**config.mk**
```make
export PLATFORM = ihp-sg13g2
export DESIGN_NAME = vending_key_controller
export DESIGN_NICKNAME = d
export VERILOG_FILES = /design/src/rtl/vending_pkg.sv /design/src/rtl/vending_key_controller_hold_timer.sv /design/src/rtl/vending_key_controller.sv
export SDC_FILE = /design/constraint.sdc
export NUM_CORES = 1
export LEC_CHECK = 0
export ABC_AREA = 1
export BUFFER_PORTS_ARGS = -buffer_cell sg13g2_buf_2
export CORE_ASPECT_RATIO = 1.25
export CORE_MARGIN = 20
export CORE_UTILIZATION = 53
export DETAILED_ROUTE_END_ITERATION = 12
export PLACE_DENSITY_LB_ADDON = 0.25
export SLEW_MARGIN = 10
export SYNTH_ARGS = -nofsm -noshare
export SYNTH_HDL_FRONTEND = slang
export SYNTH_SLANG_ARGS = --single-unit
```
**constraint.sdc**
```tcl
create_clock -name clk -period 1.7 [get_ports clk]
set_input_delay 0.17 -clock clk [delete_from_list [all_inputs] [get_ports clk]]
set_output_delay 0.17 -clock clk [all_outputs]
set_load 0.05 [all_outputs]
```
**src/rtl/vending_pkg.sv**
```systemverilog
// vending_pkg: key codes, coin values and state encoding shared across the vending machine
package vending_pkg;
   localparam logic [7:0] KEY_NICKEL  = 8'h6E;
   localparam logic [7:0] KEY_DIME    = 8'h64;
   localparam logic [7:0] KEY_QUARTER = 8'h71;
   localparam logic [7:0] KEY_ITEM1   = 8'h31;
   localparam logic [7:0] KEY_ITEM2   = 8'h32;
   localparam logic [7:0] KEY_ITEM3   = 8'h33;
   localparam logic [7:0] KEY_ITEM4   = 8'h34;
   localparam logic [7:0] KEY_CANCEL  = 8'h63;
   localparam logic [7:0] VAL_NICKEL  = 8'd5;
   localparam logic [7:0] VAL_DIME    = 8'd10;
   localparam logic [7:0] VAL_QUARTER = 8'd25;
   typedef enum logic [1:0] {ST_IDLE, ST_VEND, ST_REFUND} state_e;
   function automatic logic [7:0] coin_value(input logic [7:0] key);
      return key == KEY_NICKEL  ? VAL_NICKEL  :
             key == KEY_DIME    ? VAL_DIME    :
             key == KEY_QUARTER ? VAL_QUARTER : 8'd0;
   endfunction
endpackage

```
**src/rtl/vending_key_controller_hold_timer.sv**
```systemverilog
// hold_timer: counts HOLD_CYCLES cycles from a start strobe and flags the last one
module hold_timer #(
   parameter int HOLD_CYCLES = 100_000_000
) (
   input  logic clk,
   input  logic reset,
   input  logic start,
   output logic done
);
   localparam int CW = HOLD_CYCLES > 1 ? $clog2(HOLD_CYCLES) : 1;
   localparam logic [CW-1:0] LAST = CW'(HOLD_CYCLES - 1);
   logic running_q, running_d;
   logic [CW-1:0] count_q, count_d;
   assign done = running_q && count_q == LAST;
   // a fresh start restarts the count; the counter rests at zero when idle
   always_comb begin
      running_d = start | (running_q & ~done);
      count_d   = (start | done | ~running_q) ? '0 : count_q + 1'b1;
   end
   // timer state, cleared asynchronously
   always_ff @(posedge clk or posedge reset) begin
      if (reset) begin
         running_q <= 1'b0;
         count_q   <= '0;
      end else begin
         running_q <= running_d;
         count_q   <= count_d;
      end
   end
endmodule

```
**src/rtl/vending_key_controller.sv**
```systemverilog
// vending_key_controller: turns received ASCII keys into credit, vend and refund actions
module vending_key_controller
   import vending_pkg::*;
#(
   parameter int CLK_FREQ     = 100_000_000,
   parameter int HOLD_SECONDS = 1,
   parameter int HOLD_CYCLES  = CLK_FREQ * HOLD_SECONDS,
   parameter int PRICE_1      = 50,
   parameter int PRICE_2      = 75,
   parameter int PRICE_3      = 100,
   parameter int PRICE_4      = 125,
   parameter int MAX_CREDIT   = 250
) (
   input  logic       clk,
   input  logic       reset,
   input  logic [7:0] rx_data,
   input  logic       rx_valid,
   output logic [7:0] credit,
   output logic       vend_led,
   output logic [1:0] vend_item,
   output logic       refund_led,
   output logic [7:0] change,
   output logic       busy,
   output logic       coin_reject,
   output logic       err_insufficient
);
   state_e state_q, state_d;
   logic [7:0] credit_q, credit_d, change_q, change_d;
   logic [1:0] vend_item_q, vend_item_d;
   logic vend_led_q, vend_led_d, refund_led_q, refund_led_d, busy_q, busy_d;
   logic coin_reject_q, coin_reject_d, err_q, err_d;
   logic [7:0] coin_val, price;
   logic [8:0] sum;
   logic [1:0] item;
   logic accept, is_coin, is_item, is_cancel, can_vend, start, done;
   assign accept    = rx_valid && state_q == ST_IDLE;
   assign coin_val  = coin_value(rx_data);
   assign is_coin   = coin_val != 8'd0;
   assign is_item   = rx_data >= KEY_ITEM1 && rx_data <= KEY_ITEM4;
   assign is_cancel = rx_data == KEY_CANCEL;
   assign item      = rx_data[1:0] - 2'd1;
   assign price     = item == 2'd0 ? 8'(PRICE_1) : item == 2'd1 ? 8'(PRICE_2) :
                      item == 2'd2 ? 8'(PRICE_3) : 8'(PRICE_4);
   assign sum       = {1'b0, credit_q} + {1'b0, coin_val};
   assign can_vend  = credit_q >= price;
   assign start     = state_q == ST_IDLE && state_d != ST_IDLE;
   hold_timer #(.HOLD_CYCLES(HOLD_CYCLES)) u_hold (
      .clk   (clk),
      .reset (reset),
      .start (start),
      .done  (done)
   );
   // state and registered outputs, aborted asynchronously by reset
   always_ff @(posedge clk or posedge reset) begin
      if (reset) begin
         state_q       <= ST_IDLE;
         credit_q      <= '0;
         change_q      <= '0;
         vend_item_q   <= '0;
         vend_led_q    <= 1'b0;
         refund_led_q  <= 1'b0;
         busy_q        <= 1'b0;
         coin_reject_q <= 1'b0;
         err_q         <= 1'b0;
      end else begin
         state_q       <= state_d;
         credit_q      <= credit_d;
         change_q      <= change_d;
         vend_item_q   <= vend_item_d;
         vend_led_q    <= vend_led_d;
         refund_led_q  <= refund_led_d;
         busy_q        <= busy_d;
         coin_reject_q <= coin_reject_d;
         err_q         <= err_d;
      end
   end
   // leave IDLE on an affordable select or a cancel with credit; return when the hold expires
   always_comb begin
      state_d = state_q;
      if (accept && is_item && can_vend) state_d = ST_VEND;
      else if (accept && is_cancel && credit_q != 8'd0) state_d = ST_REFUND;
      else if (state_q != ST_IDLE && done) state_d = ST_IDLE;
   end
   // credit bookkeeping and indications; bytes arriving while busy never reach here
   always_comb begin
      credit_d      = credit_q;
      change_d      = change_q;
      vend_item_d   = vend_item_q;
      vend_led_d    = vend_led_q;
      refund_led_d  = refund_led_q;
      coin_reject_d = 1'b0;
      err_d         = 1'b0;
      busy_d        = state_d != ST_IDLE;
      if (accept && is_coin) begin
         credit_d      = sum <= 9'(MAX_CREDIT) ? sum[7:0] : credit_q;
         coin_reject_d = sum > 9'(MAX_CREDIT);
      end else if (accept && is_item) begin
         err_d = ~can_vend;
         if (can_vend) begin
            change_d    = credit_q - price;
            credit_d    = '0;
            vend_item_d = item;
            vend_led_d  = 1'b1;
         end
      end else if (accept && is_cancel && credit_q != 8'd0) begin
         change_d     = credit_q;
         credit_d     = '0;
         refund_led_d = 1'b1;
      end else if (state_q != ST_IDLE && done) begin
         change_d     = '0;
         vend_item_d  = '0;
         vend_led_d   = 1'b0;
         refund_led_d = 1'b0;
      end
   end
   assign credit           = credit_q;
   assign change           = change_q;
   assign vend_item        = vend_item_q;
   assign vend_led         = vend_led_q;
   assign refund_led       = refund_led_q;
   assign busy             = busy_q;
   assign coin_reject      = coin_reject_q;
   assign err_insufficient = err_q;
endmodule
```
; ---- After elaboration in Yosys (flattened, before gate mapping)
; Index checks and enable logic that the tools add are counted.
[op_classes]
eq_ne = 11
n_lt_le_gt_ge = 5
mux = 31
n_bitwise = 9
reduce_logical = 24
add_sub_neg = 4
[ops]
columns = cell, count
row1 = 8-bit two-way mux, 9
row2 = "8-bit by 7-bit equality test with 1-bit output, second input constant", 4
row3 = "27-bit by 1-bit adder with 27-bit output, second input constant", 1
row4 = "27-bit equality test, second input constant", 1
row5 = 27-bit two-way mux, 1
row6 = 5-bit two-way mux, 4
row7 = 8-bit nonzero test, 2
row8 = 2-bit two-way mux, 7
row9 = 1-bit logical AND, 10
row10 = 8-bit by 5-bit adder with 9-bit output, 1
row11 = "9-bit by 8-bit > comparator with 1-bit output, second input constant", 1
row12 = "9-bit by 8-bit less-or-equal comparator with 1-bit output, second input constant", 1
row13 = 3-bit AND reduction, 3
row14 = "8-bit by 6-bit greater-or-equal comparator with 1-bit output, second input constant", 1
row15 = 8-bit by 7-bit greater-or-equal comparator with 1-bit output, 1
row16 = "8-bit by 6-bit less-or-equal comparator with 1-bit output, second input constant", 1
row17 = 1-bit two-way mux, 8
row18 = 2-bit nonzero test, 4
row19 = 8-bit by 7-bit subtractor with 8-bit output, 1
row20 = 7-bit two-way mux, 1
row21 = 6-bit two-way mux, 1
row22 = 3-bit nonzero test, 2
row23 = 1-bit NOT, 5
row24 = 2-bit zero test, 2
row25 = 9 further kinds, 12
[word_totals]
inputBits = 11
reg_bits = 53
out_inout_bits = 23
elab_cells = 95

; ---- Depth between registers and ports, before layout
; Gate-level depths: netlist of the first run.
[logic_depth]
ltp_word = 13
mapped_depth = 21
depth_no_buf = 21

; ---- Cells and area by module
; Synthesis of the first run repeated with hierarchy kept, for this count alone.
[hier_totals]
cells_unflattened = 417
hier_area_um2 = 5691.7
[by_module_without_submodules]
columns = mod, n_inst, seq_area_each_um2, area_each_um2, cells_per_inst
row1 = vending_key_controller, 1, 1224.7, 3294.9, 265
row2 = hold_timer, 1, 1371.7, 2396.8, 152

; ---- Worst setup path after synthesis of the first run
; No wires, ideal clock.
[synth_path]
path_type = reg-to-reg
startpoint = register credit_q[0], in the netlist credit[0]
endpoint = register change_q[0], in the netlist change[0]
synth_period_minus_slack_ns = 1.758
setup_ns = 0.128
path_buffers = 2
stages_incl_launch_ff = 18
arrival_ns = 1.630
setup_slack_ns = -0.058
required_time_ns = 1.572
path_cell_list = dfrbpq_1 > nand2b_1 > a21oi_1 > nor2_1 > inv_1 > nand2_2 > nand2_1 > o21ai_1 > nand2_1 > nand2_2 > nand3_1 > nand3b_1 > nand2_2 > nand3b_1 > buf_1 > buf_2 > nand2_1 > o21ai_1
[synth_via]
elab_chain_cells = 4
elab_cells_between_ends = 10
classes_between = 1 x add/sub / 1 x order compare / 1 x eq/ne / 3 x mux / 4 x reduce/logical
[synth_rtl]
columns = item, line
row1 = "start, declared", vending_key_controller.sv:28  ; logic [7:0] credit_q, credit_d, change_q, change_d;
row2 = "start signal, assigned", vending_key_controller.sv:67  ; credit_q <= credit_d;
row3 = "parallel branches: the longest is 4 deep, another holds 8-bit by 7-bit greater-or-equal comparator with 1-bit output", n/a
row4 = "end signal, assigned", vending_key_controller.sv:68  ; change_q <= change_d;
row5 = "end, declared", vending_key_controller.sv:28
; Several ways; the timed one is not identified. The select of a mux whose other input is x is not followed.
; A chain may end at the register's enable or synchronous reset.

; ---- Final worst setup path of the first run
[layout_path]
startpoint = register u_hold.count_q[0]
endpoint = register u_hold.count_q[19]
[layout_via]
elab_chain_cells = 11
elab_cells_between_ends = 12
classes_between = 1 x add/sub / 1 x eq/ne / 4 x mux / 2 x bitwise / 4 x reduce/logical
[layout_rtl]
columns = item, line
row1 = "start, declared", vending_key_controller_hold_timer.sv:13  ; logic [CW-1:0] count_q, count_d;
row2 = "start signal, assigned", vending_key_controller_hold_timer.sv:27  ; count_q <= count_d;
row3 = 27-bit equality test, vending_key_controller_hold_timer.sv:14  ; assign done = running_q && count_q == LAST;
row4 = 1-bit logical AND, vending_key_controller_hold_timer.sv:14
row5 = 1-bit logical AND, vending_key_controller.sv:82  ; else if (state_q != ST_IDLE && done) state_d = ST_IDLE;
row6 = 2-bit two-way mux, vending_key_controller.sv:82
row7 = 2-bit two-way mux, vending_key_controller.sv:81  ; else if (accept && is_cancel && credit_q != 8'd0) state_d = ST_REFUND;
row8 = 2-bit two-way mux, vending_key_controller.sv:80  ; if (accept && is_item && can_vend) state_d = ST_VEND;
row9 = 2-bit nonzero test, vending_key_controller.sv:46  ; assign start = state_q == ST_IDLE && state_d != ST_IDLE;
row10 = 1-bit logical AND, vending_key_controller.sv:46
row11 = 1-bit OR (2 in a row), vending_key_controller_hold_timer.sv:18  ; count_d = (start | done | ~running_q) ? '0 : count_q + 1'b1;
row12 = 27-bit two-way mux *, vending_key_controller_hold_timer.sv:18
row13 = net u_hold.count_d[19], vending_key_controller_hold_timer.sv:13
; The timed path passes the listed nets; every way through them passes the cells marked *.

==> summary.md, run 1 <==
| Metric | Value |
|---|---|
| Status | complete, but fails checks |
| Failing checks | negative setup slack |
| Arr. time, crit path | around 1.9 ns |
| Gr ovfl total | 0 |
| CTS H-Tree Depth | 3 |
| Max FO, Critical Path | 3 |
| CTS max path bufs | 2 |
| Die area | 20600 um^2 |
| Fmax | approximately 0.57 GHz |
| Synth top area cells | dfrbpq_1 (46%), nand2_1 (8.9%), xnor2_1 (7.7%) |
| Rows | 29 |
| Psw | roughly 300 uW |
| Synthesis-to-layout area growth | 25.5% |
| CTS tree | done |
| Commonest non-fill, non-tap cell in the layout | buf_1 |
| Pwr/cell area | ~300 nW/um^2 |
| Core Box Area | roughly 10000 um^2 |
| Setup violations, final | 8 |
| IO Pins | 34 |
| Crit path cell chain | nand2_2, nor2b_2, nand2_2, nor2b_2, nand2_2, nor2b_2, nand2_2, nor2_2, nand2_2, nor4_2, nand2_2, nor2b_2, nand2_2, buf_1, nor3_2, a21oi_1, nor2_1, nor2b_1 |
| RSZ-0062 raised after global routing | true |
| Max-fanout violation count | 0 |
| Clock root buffer | buf_4 |
| Syn avg cell area | 14.4 um^2 |
| Antenna violations before repair | 0 |
| Pint | 1820 uW |
| Final Wtd Congestion | approximately 0.50 |
| Nets | approximately 560 |
| CP most frequent cell | nand2_2 |
| # DRC | 0 |
| Reg power frac | 74.9% |
| Top cell family by delay on the critical path | simple AND/OR/NAND/NOR gates |
| Via count | between 2000 and 3000 |
| Tapcells inserted | 0 |
| Clock transition at path regs | ~0.050 ns |
| Mapped Cells | around 400 |
| Initial Utilization | 56.0% |
| Finished Cell Area | 7100 um^2 |
| Buf/Inv on CP | 1 |
| Sw Share | 14.4% |
| CP Class | register to register |
| Largest net degree at the start of global routing | 9 |
| Fin. max-slew vios | 0 |
| PnR worst setup slack | -0.0477 ns |
| Clk_skew | 0.00579 ns |
| Initial DRC Count | 221 |
| Antenna Cells | 0 |
| Dominant synthesized flop cell | dfrbpq_1 |
| CTS Sinks | between 50 and 60 |
| Tmin final | between 1.5 and 2 ns |
| Gr usage total | approximately 7.2% |
| DP HPWL | between 8000 and 9000 um |
| Syn_nets | 403 |
| Synth unique cells | 26 |
| Share of cells above drive strength 1 | 23.3% |
| Worst slew pin tran | 0.224 ns |
| Yosys warns | 1 |
| Fin. Hold Viols | 0 |
| Clock share of power | roughly 22% |
| Clock latency on the worst-skew pair | roughly 0.24 ns |
| Critical path's largest stage delay | between 0.15 and 0.2 ns |
| CP startpoint kind | register |
| Fillcell total | between 500 and 600 |
| Lkg Pwr | roughly 0.22 uW |
| CP Data Required Time | roughly 1.8 ns |
| Max Cap Viol | 0 |
| Area leader, netlist | dfrbpq_1 |
| Routed wire length per instance | slightly below 20 um |
| WL final | about 11000 um |
| HP Class | input pin to asynchronous set/reset pin |
| Seq/Total Area, Yosys | about 46% |
| Share of the synthesized area in the top cell type | 45.9% |
| Drt first pass iters | 4 |
| Pwr Total | around 2100 uW |
| Synthesized area | between 5000 and 6000 um^2 |
| Post-Place Worst Slack | -0.202 ns |
| First-pass GRT wire length | ~17000 um |
| Slowest cell on the critical path | dfrbpq_2 |
| Most frequent cells in the layout | buf_1 (103), nand2_1 (53), dfrbpq_1 (49), inv_1 (44), nor2_1 (41) |
| #FFs+latches synth | 53 |
| DIE WIDTH | between 100 and 150 um |
| Combinational share of power | under 10% |
| Inserted Clock Buffers | 9 |
| Number of global-route vias before repair | ~2800 |
| Vias per cell | approximately 5.3 |
| Antenna-violating nets left | 0 |
| Port Buffer Count | 33 |
| Placed Instance Area | roughly 6600 um^2 |
| Crit. End Element | register |
| Die Ht | 155 um |
| Worst slew margin | between 90% and 100% |
| Peak VDD IR | slightly below 0.006 V |
| Final period utilization | 103% |
==> path summary, 6_finish.rpt <==
path / startpoint / slack (ns) / to / depth (start not counted)
max in group asynchronous: reset / 0.99 / change[0] / 4
worst min register to register: vend_item[1] / 0.30 / vend_item[1] / 2
worst max-delay path: u_hold.count_q[0] / -0.05 / u_hold.count_q[19] / 18
min in group clk: rx_data[0] / 0.26 / vend_item[0] / 3
worst min-delay path: reset / 0.21 / coin_reject / 2
worst max register to register: u_hold.count_q[0] / -0.05 / u_hold.count_q[19] / 18
==> layer usage <==
layer | global-route usage, % | routed length [um] | vias to the layer above | share of wire (%)
Metal4 | 0.532 | 473 | 0 | 4.4
Metal1 | - | - | 1605 | -
Metal5 | 0 | 0 | - | 0
Metal3 | 9.49 | 3870 | 57 | 36
Metal2 | 20.3 | 6370 | 1253 | 59
==> power by group through the flow <==
stage	clock network (uW)	logic, uW	registers, uW
2_1_floorplan	0	35.8	1610
3_3_place_gp	0	68.5	1610
3_5_place_dp	0	71.2	1610
4_1_cts	471	71.3	1590
5_1_grt	509	82.6	1580
6_report	459	74.5	1590
==> Yosys cell counts (5+ instances only) <==
library cell,count
nand2_1,69
dfrbpq_1,53
nor2_1,49
inv_1,43
xnor2_1,30
o21ai_1,28
nand2_2,22
nand3_1,22
nor2b_1,11
a21oi_1,10
nor3_1,8
xor2_1,7
nor2b_2,6
nor4_1,6
buf_1,5
nor2_2,5
==> through the flow <==
stage          setup TNS [ns]  cells  util [%]  hold WS, ns
2_1_floorplan         -0.0752    392         -        0.252
3_3_place_gp            -3.56    509      65.0        0.280
3_5_place_dp            -7.00    509      65.0        0.281
4_1_cts             -0.000443    536      67.6        0.203
5_1_grt                 -5.18    546      70.3        0.201
6_report               -0.161    546      70.3        0.205
==> registers in the layout (all words and copies together) (netlist names) <==
| name | count |
|---|---|
| busy | 1 |
| vend_led | 1 |
| u_hold.count_q | 27 |
| coin_reject | 1 |
| state_q | 2 |
| change | 8 |
| credit | 8 |
| err_insufficient | 1 |
| u_hold.running_q | 1 |
| refund_led | 1 |
| vend_item | 2 |
==> final cells by class <==
cell class,count,area (um^2),share of cell area (%)
clock inverters,3,16.3,0.230
clock buffers,9,131,1.84
inverters,44,249,3.50
multi-input cells,286,2810,39.6
flip-flops and latches,53,2600,36.7
repair buffers,151,1290,18.1
==> cells by family after synthesis <==
logic type,Yosys count,synth area share [%]
and+or+nand+nor,211,32.3
AOI/OAI and AO/OA,38,6.10
DFF,53,45.9
xor gates and xnor gates,37,9.50
buffers and inverters,53,6.22
==> timing repair <==
| action | 4_1_cts | 5_1_grt |
|---|---|---|
| endpoints found under the setup margin | 31 | 43 |
| gates resized for setup | 1 | 40 |
| setup buffers | 15 | 13 |
| pin swaps | 0 | 13 |
| hold buffers | 0 | 0 |
Power figures use the tool's default switching activity.
==> inputs of run 2 (changes only) <==
--- a/config.mk
+++ b/config.mk
@@ -12,6 +12,7 @@
 export CORE_UTILIZATION = 53
 export DETAILED_ROUTE_END_ITERATION = 12
 export PLACE_DENSITY_LB_ADDON = 0.25
+export REMOVE_ABC_BUFFERS = 1
 export SLEW_MARGIN = 10
 export SYNTH_ARGS = -nofsm -noshare
 export SYNTH_HDL_FRONTEND = slang
==> run 2 against run 1 <==
Net effect:
- clock skew about the same
- final area is 5.4% higher
- the run still ends with negative setup slack unresolved
- critical path depth stayed put
- sequential cell count unchanged
- die area is the same
- total power grew 0.25%
- cell count up 7.9%
- hold slack better by 0.028 ns
==> summary.md, run 2 (synthesized netlist as in run 1, its figures left out) <==
| Metric | Value |
|---|---|
| Initial DRC Count | between 150 and 200 |
| Final Wtd Congestion | about 0.5 |
| RSZ-0062 raised after global routing | true |
| Tapcells inserted | 0 |
| RR Startpoint | u_hold.count_q[1] |
| CP Launch Point | u_hold.count_q[1] |
| Die Ht | around 160 um |
| PnR worst setup slack | -0.131 ns |
| Fmax | approximately 0.55 GHz |
| WL final | roughly 12000 um |
| Antenna violations before repair | 0 |
| Drt first pass iters | 4 |
| Initial Utilization | a little under three fifths |
| Setup violations, final | 27 |
| CP Data Required Time | 1.81 ns |
| CP most frequent cell | nand2_2 |
| Die area | around 21000 um^2 |
| CP Class | register to register |
| Status | complete, but fails checks |
| R2R setup slack | -0.13 ns |
| CTS Sinks | 53 |
| Final period utilization | 108% |
| Lkg Pwr | between 0.2 and 0.25 uW |
| Inserted Clock Buffers | 9 |
| Tmin final | around 1.8 ns |
| Core Box Area | 10100 um^2 |
| Max FO, Critical Path | 5 |
| Fin. max-slew vios | 0 |
| Nets | approximately 600 |
| Worst hold slack | 0.233 ns |
| CTS H-Tree Depth | 3 |
| Critical path's largest stage delay | approximately 0.2 ns |
| Sw Share | about 14% |
| Clock latency on the worst-skew pair | ~0.23 ns |
| CTS tree | done |
| First-pass GRT wire length | about 18000 um |
| Reg power frac | between 70 and 80% |
| Max-fanout violation count | 0 |
| CTS max path bufs | 2 |
| Via count | approximately 3200 |
| IO Pins | 34 |
| HP Class | input pin to asynchronous set/reset pin |
| Pwr/cell area | 284 nW/um^2 |
| R2R cell count | 18 |
| Failing checks | negative setup slack |
| Share of cells above drive strength 1 | roughly a quarter |
| Largest net degree at the start of global routing | 9 |
| Fin. Hold Viols | 0 |
| Vias per cell | between 5 and 6 |
| Combinational share of power | approximately 4% |
| CP startpoint kind | register |
| DP HPWL | 8510 um |
| Rows | 29 |
| Gr usage total | under 10% |
| Clk_skew | 0.00562 ns |
| Synthesis-to-layout area growth | 32.4% |
| Most frequent cells in the layout | buf_1 (140), nand2_1 (51), dfrbpq_1 (47), inv_1 (44), buf_2 (42) |
| Commonest non-fill, non-tap cell in the layout | buf_1 |
| WL Metal2 | between 7000 and 8000 um |
| Pint | 1820 uW |
| Crit path cell chain | nand2_2, nor2b_2, nand2_2, nor2b_2, nand2_2, nor2b_2, nand2_2, buf_2, inv_1, nand4_1, buf_2, nand2_1, nand3_1, nand2_2, nand2b_2, buf_4, buf_8, nor2_1 |
| Final TNS setup | -2.97 ns |
| # DRC | 0 |
| Psw | slightly above 300 uW |
| Clock transition at path regs | about 0.050 ns |
| Peak VDD IR | between 0.006 and 0.007 V |
| Max Cap Viol | 0 |
| Arr. time, crit path | just under 2 ns |
| Crit. End Element | register |
| Hold_buf cts | 0 |
| Gr ovfl total | 0 |
| Antenna-violating nets left | 0 |
| Number of global-route vias before repair | around 2900 |
| DR WL Metal3 | 4200 um |
| Clock share of power | 21.3% |
| Reg2reg end | u_hold.count_q[12] |
| Worst slew pin tran | roughly 0.23 ns |
| DIE WIDTH | 132 um |
| Top reg by flops | u_hold.count_q |
| Max reg flops | 27 |
| Port Buffer Count | 33 |
| Routed wire length per instance | ~21 um |
| Worst slew margin | around 91% |
| Clock root buffer | buf_4 |
| Antenna Cells | 0 |
| Wire length on Metal4 | about 590 um |
| Slowest cell on the critical path | dfrbpq_2 |
==> run 2: changes by cell type in the layout (fill, tap and decap cells not counted), moves of 5 or more <==
| cell | delta |
|---|---|
| buf_1 | +37 |
| buf_2 | +5 |
| nor2_1 | -5 |
| nor2_2 | +5 |
==> run 2: how the worst max path moves through the flow <==
stage and end:
3_5_place_dp change[4], 6_report u_hold.count_q[12], 2_1_floorplan change[0], 3_3_place_gp change[6], 5_1_grt u_hold.count_q[12], 4_1_cts u_hold.count_q[17]
==> run 2: routing by layer <==
| metal | vias up | track usage [%] | part of all wire, % |
|---|---|---|---|
| Metal2 | 1389 | 22.1 | 60 |
| Metal1 | 1679 | - | - |
| Metal4 | 4 | 0.139 | 4.8 |
| Metal5 | - | 0 | 0.18 |
| Metal3 | 112 | 10.2 | 34 |
==> run 2: area by class of cell <==
type	count	area (um^2)
Clock buffer	9	131
Fill cell	482	2620
Sequential cell	53	2610
Clock inverter	3	16.3
Multi-Input combinational cell	286	2840
Inverter	44	252
Timing Repair Buffer	194	1630
==> run 2: power groups by stage <==
stage	combinational (uW)	sequential (uW)	clock, uW
finish	84.2	1590	454
global placement	71.3	1610	0
global route	92.5	1590	509
CTS	73.9	1590	467
detailed placement	73.8	1610	0
floorplan	35.8	1610	0
==> run 2: worst max-delay path, delay by kind of cell (launching register included) <==
| family | cells | cell delay, ns |
|---|---|---|
| AND/OR/NAND/NOR | 13 | 1.03 |
| buffers and inverters | 5 | 0.48 |
| flip-flops | 1 | 0.20 |
==> run 2: timing repair <==
item / in CTS / in global routing
resized for setup: 6 / 57
pin swaps: 1 / 25
gates cloned: 0 / 0
setup buffers: 23 / 42
setup endpoints to repair: 31 / 46
==> run 2: through the flow <==
step / util [%] / total power, uW / area [um^2] / setup WS [ns] / instances
2_1_floorplan: - / 1650 / 5550 / -0.147 / 383
6_report: 74.1 / 2130 / 7490 / -0.131 / 589
5_1_grt: 74.1 / 2190 / 7490 / -0.256 / 589
3_3_place_gp: 65.6 / 1680 / 6630 / -0.177 / 516
3_5_place_dp: 65.6 / 1680 / 6630 / -0.202 / 516
4_1_cts: 69.3 / 2130 / 7000 / 0.0103 / 551
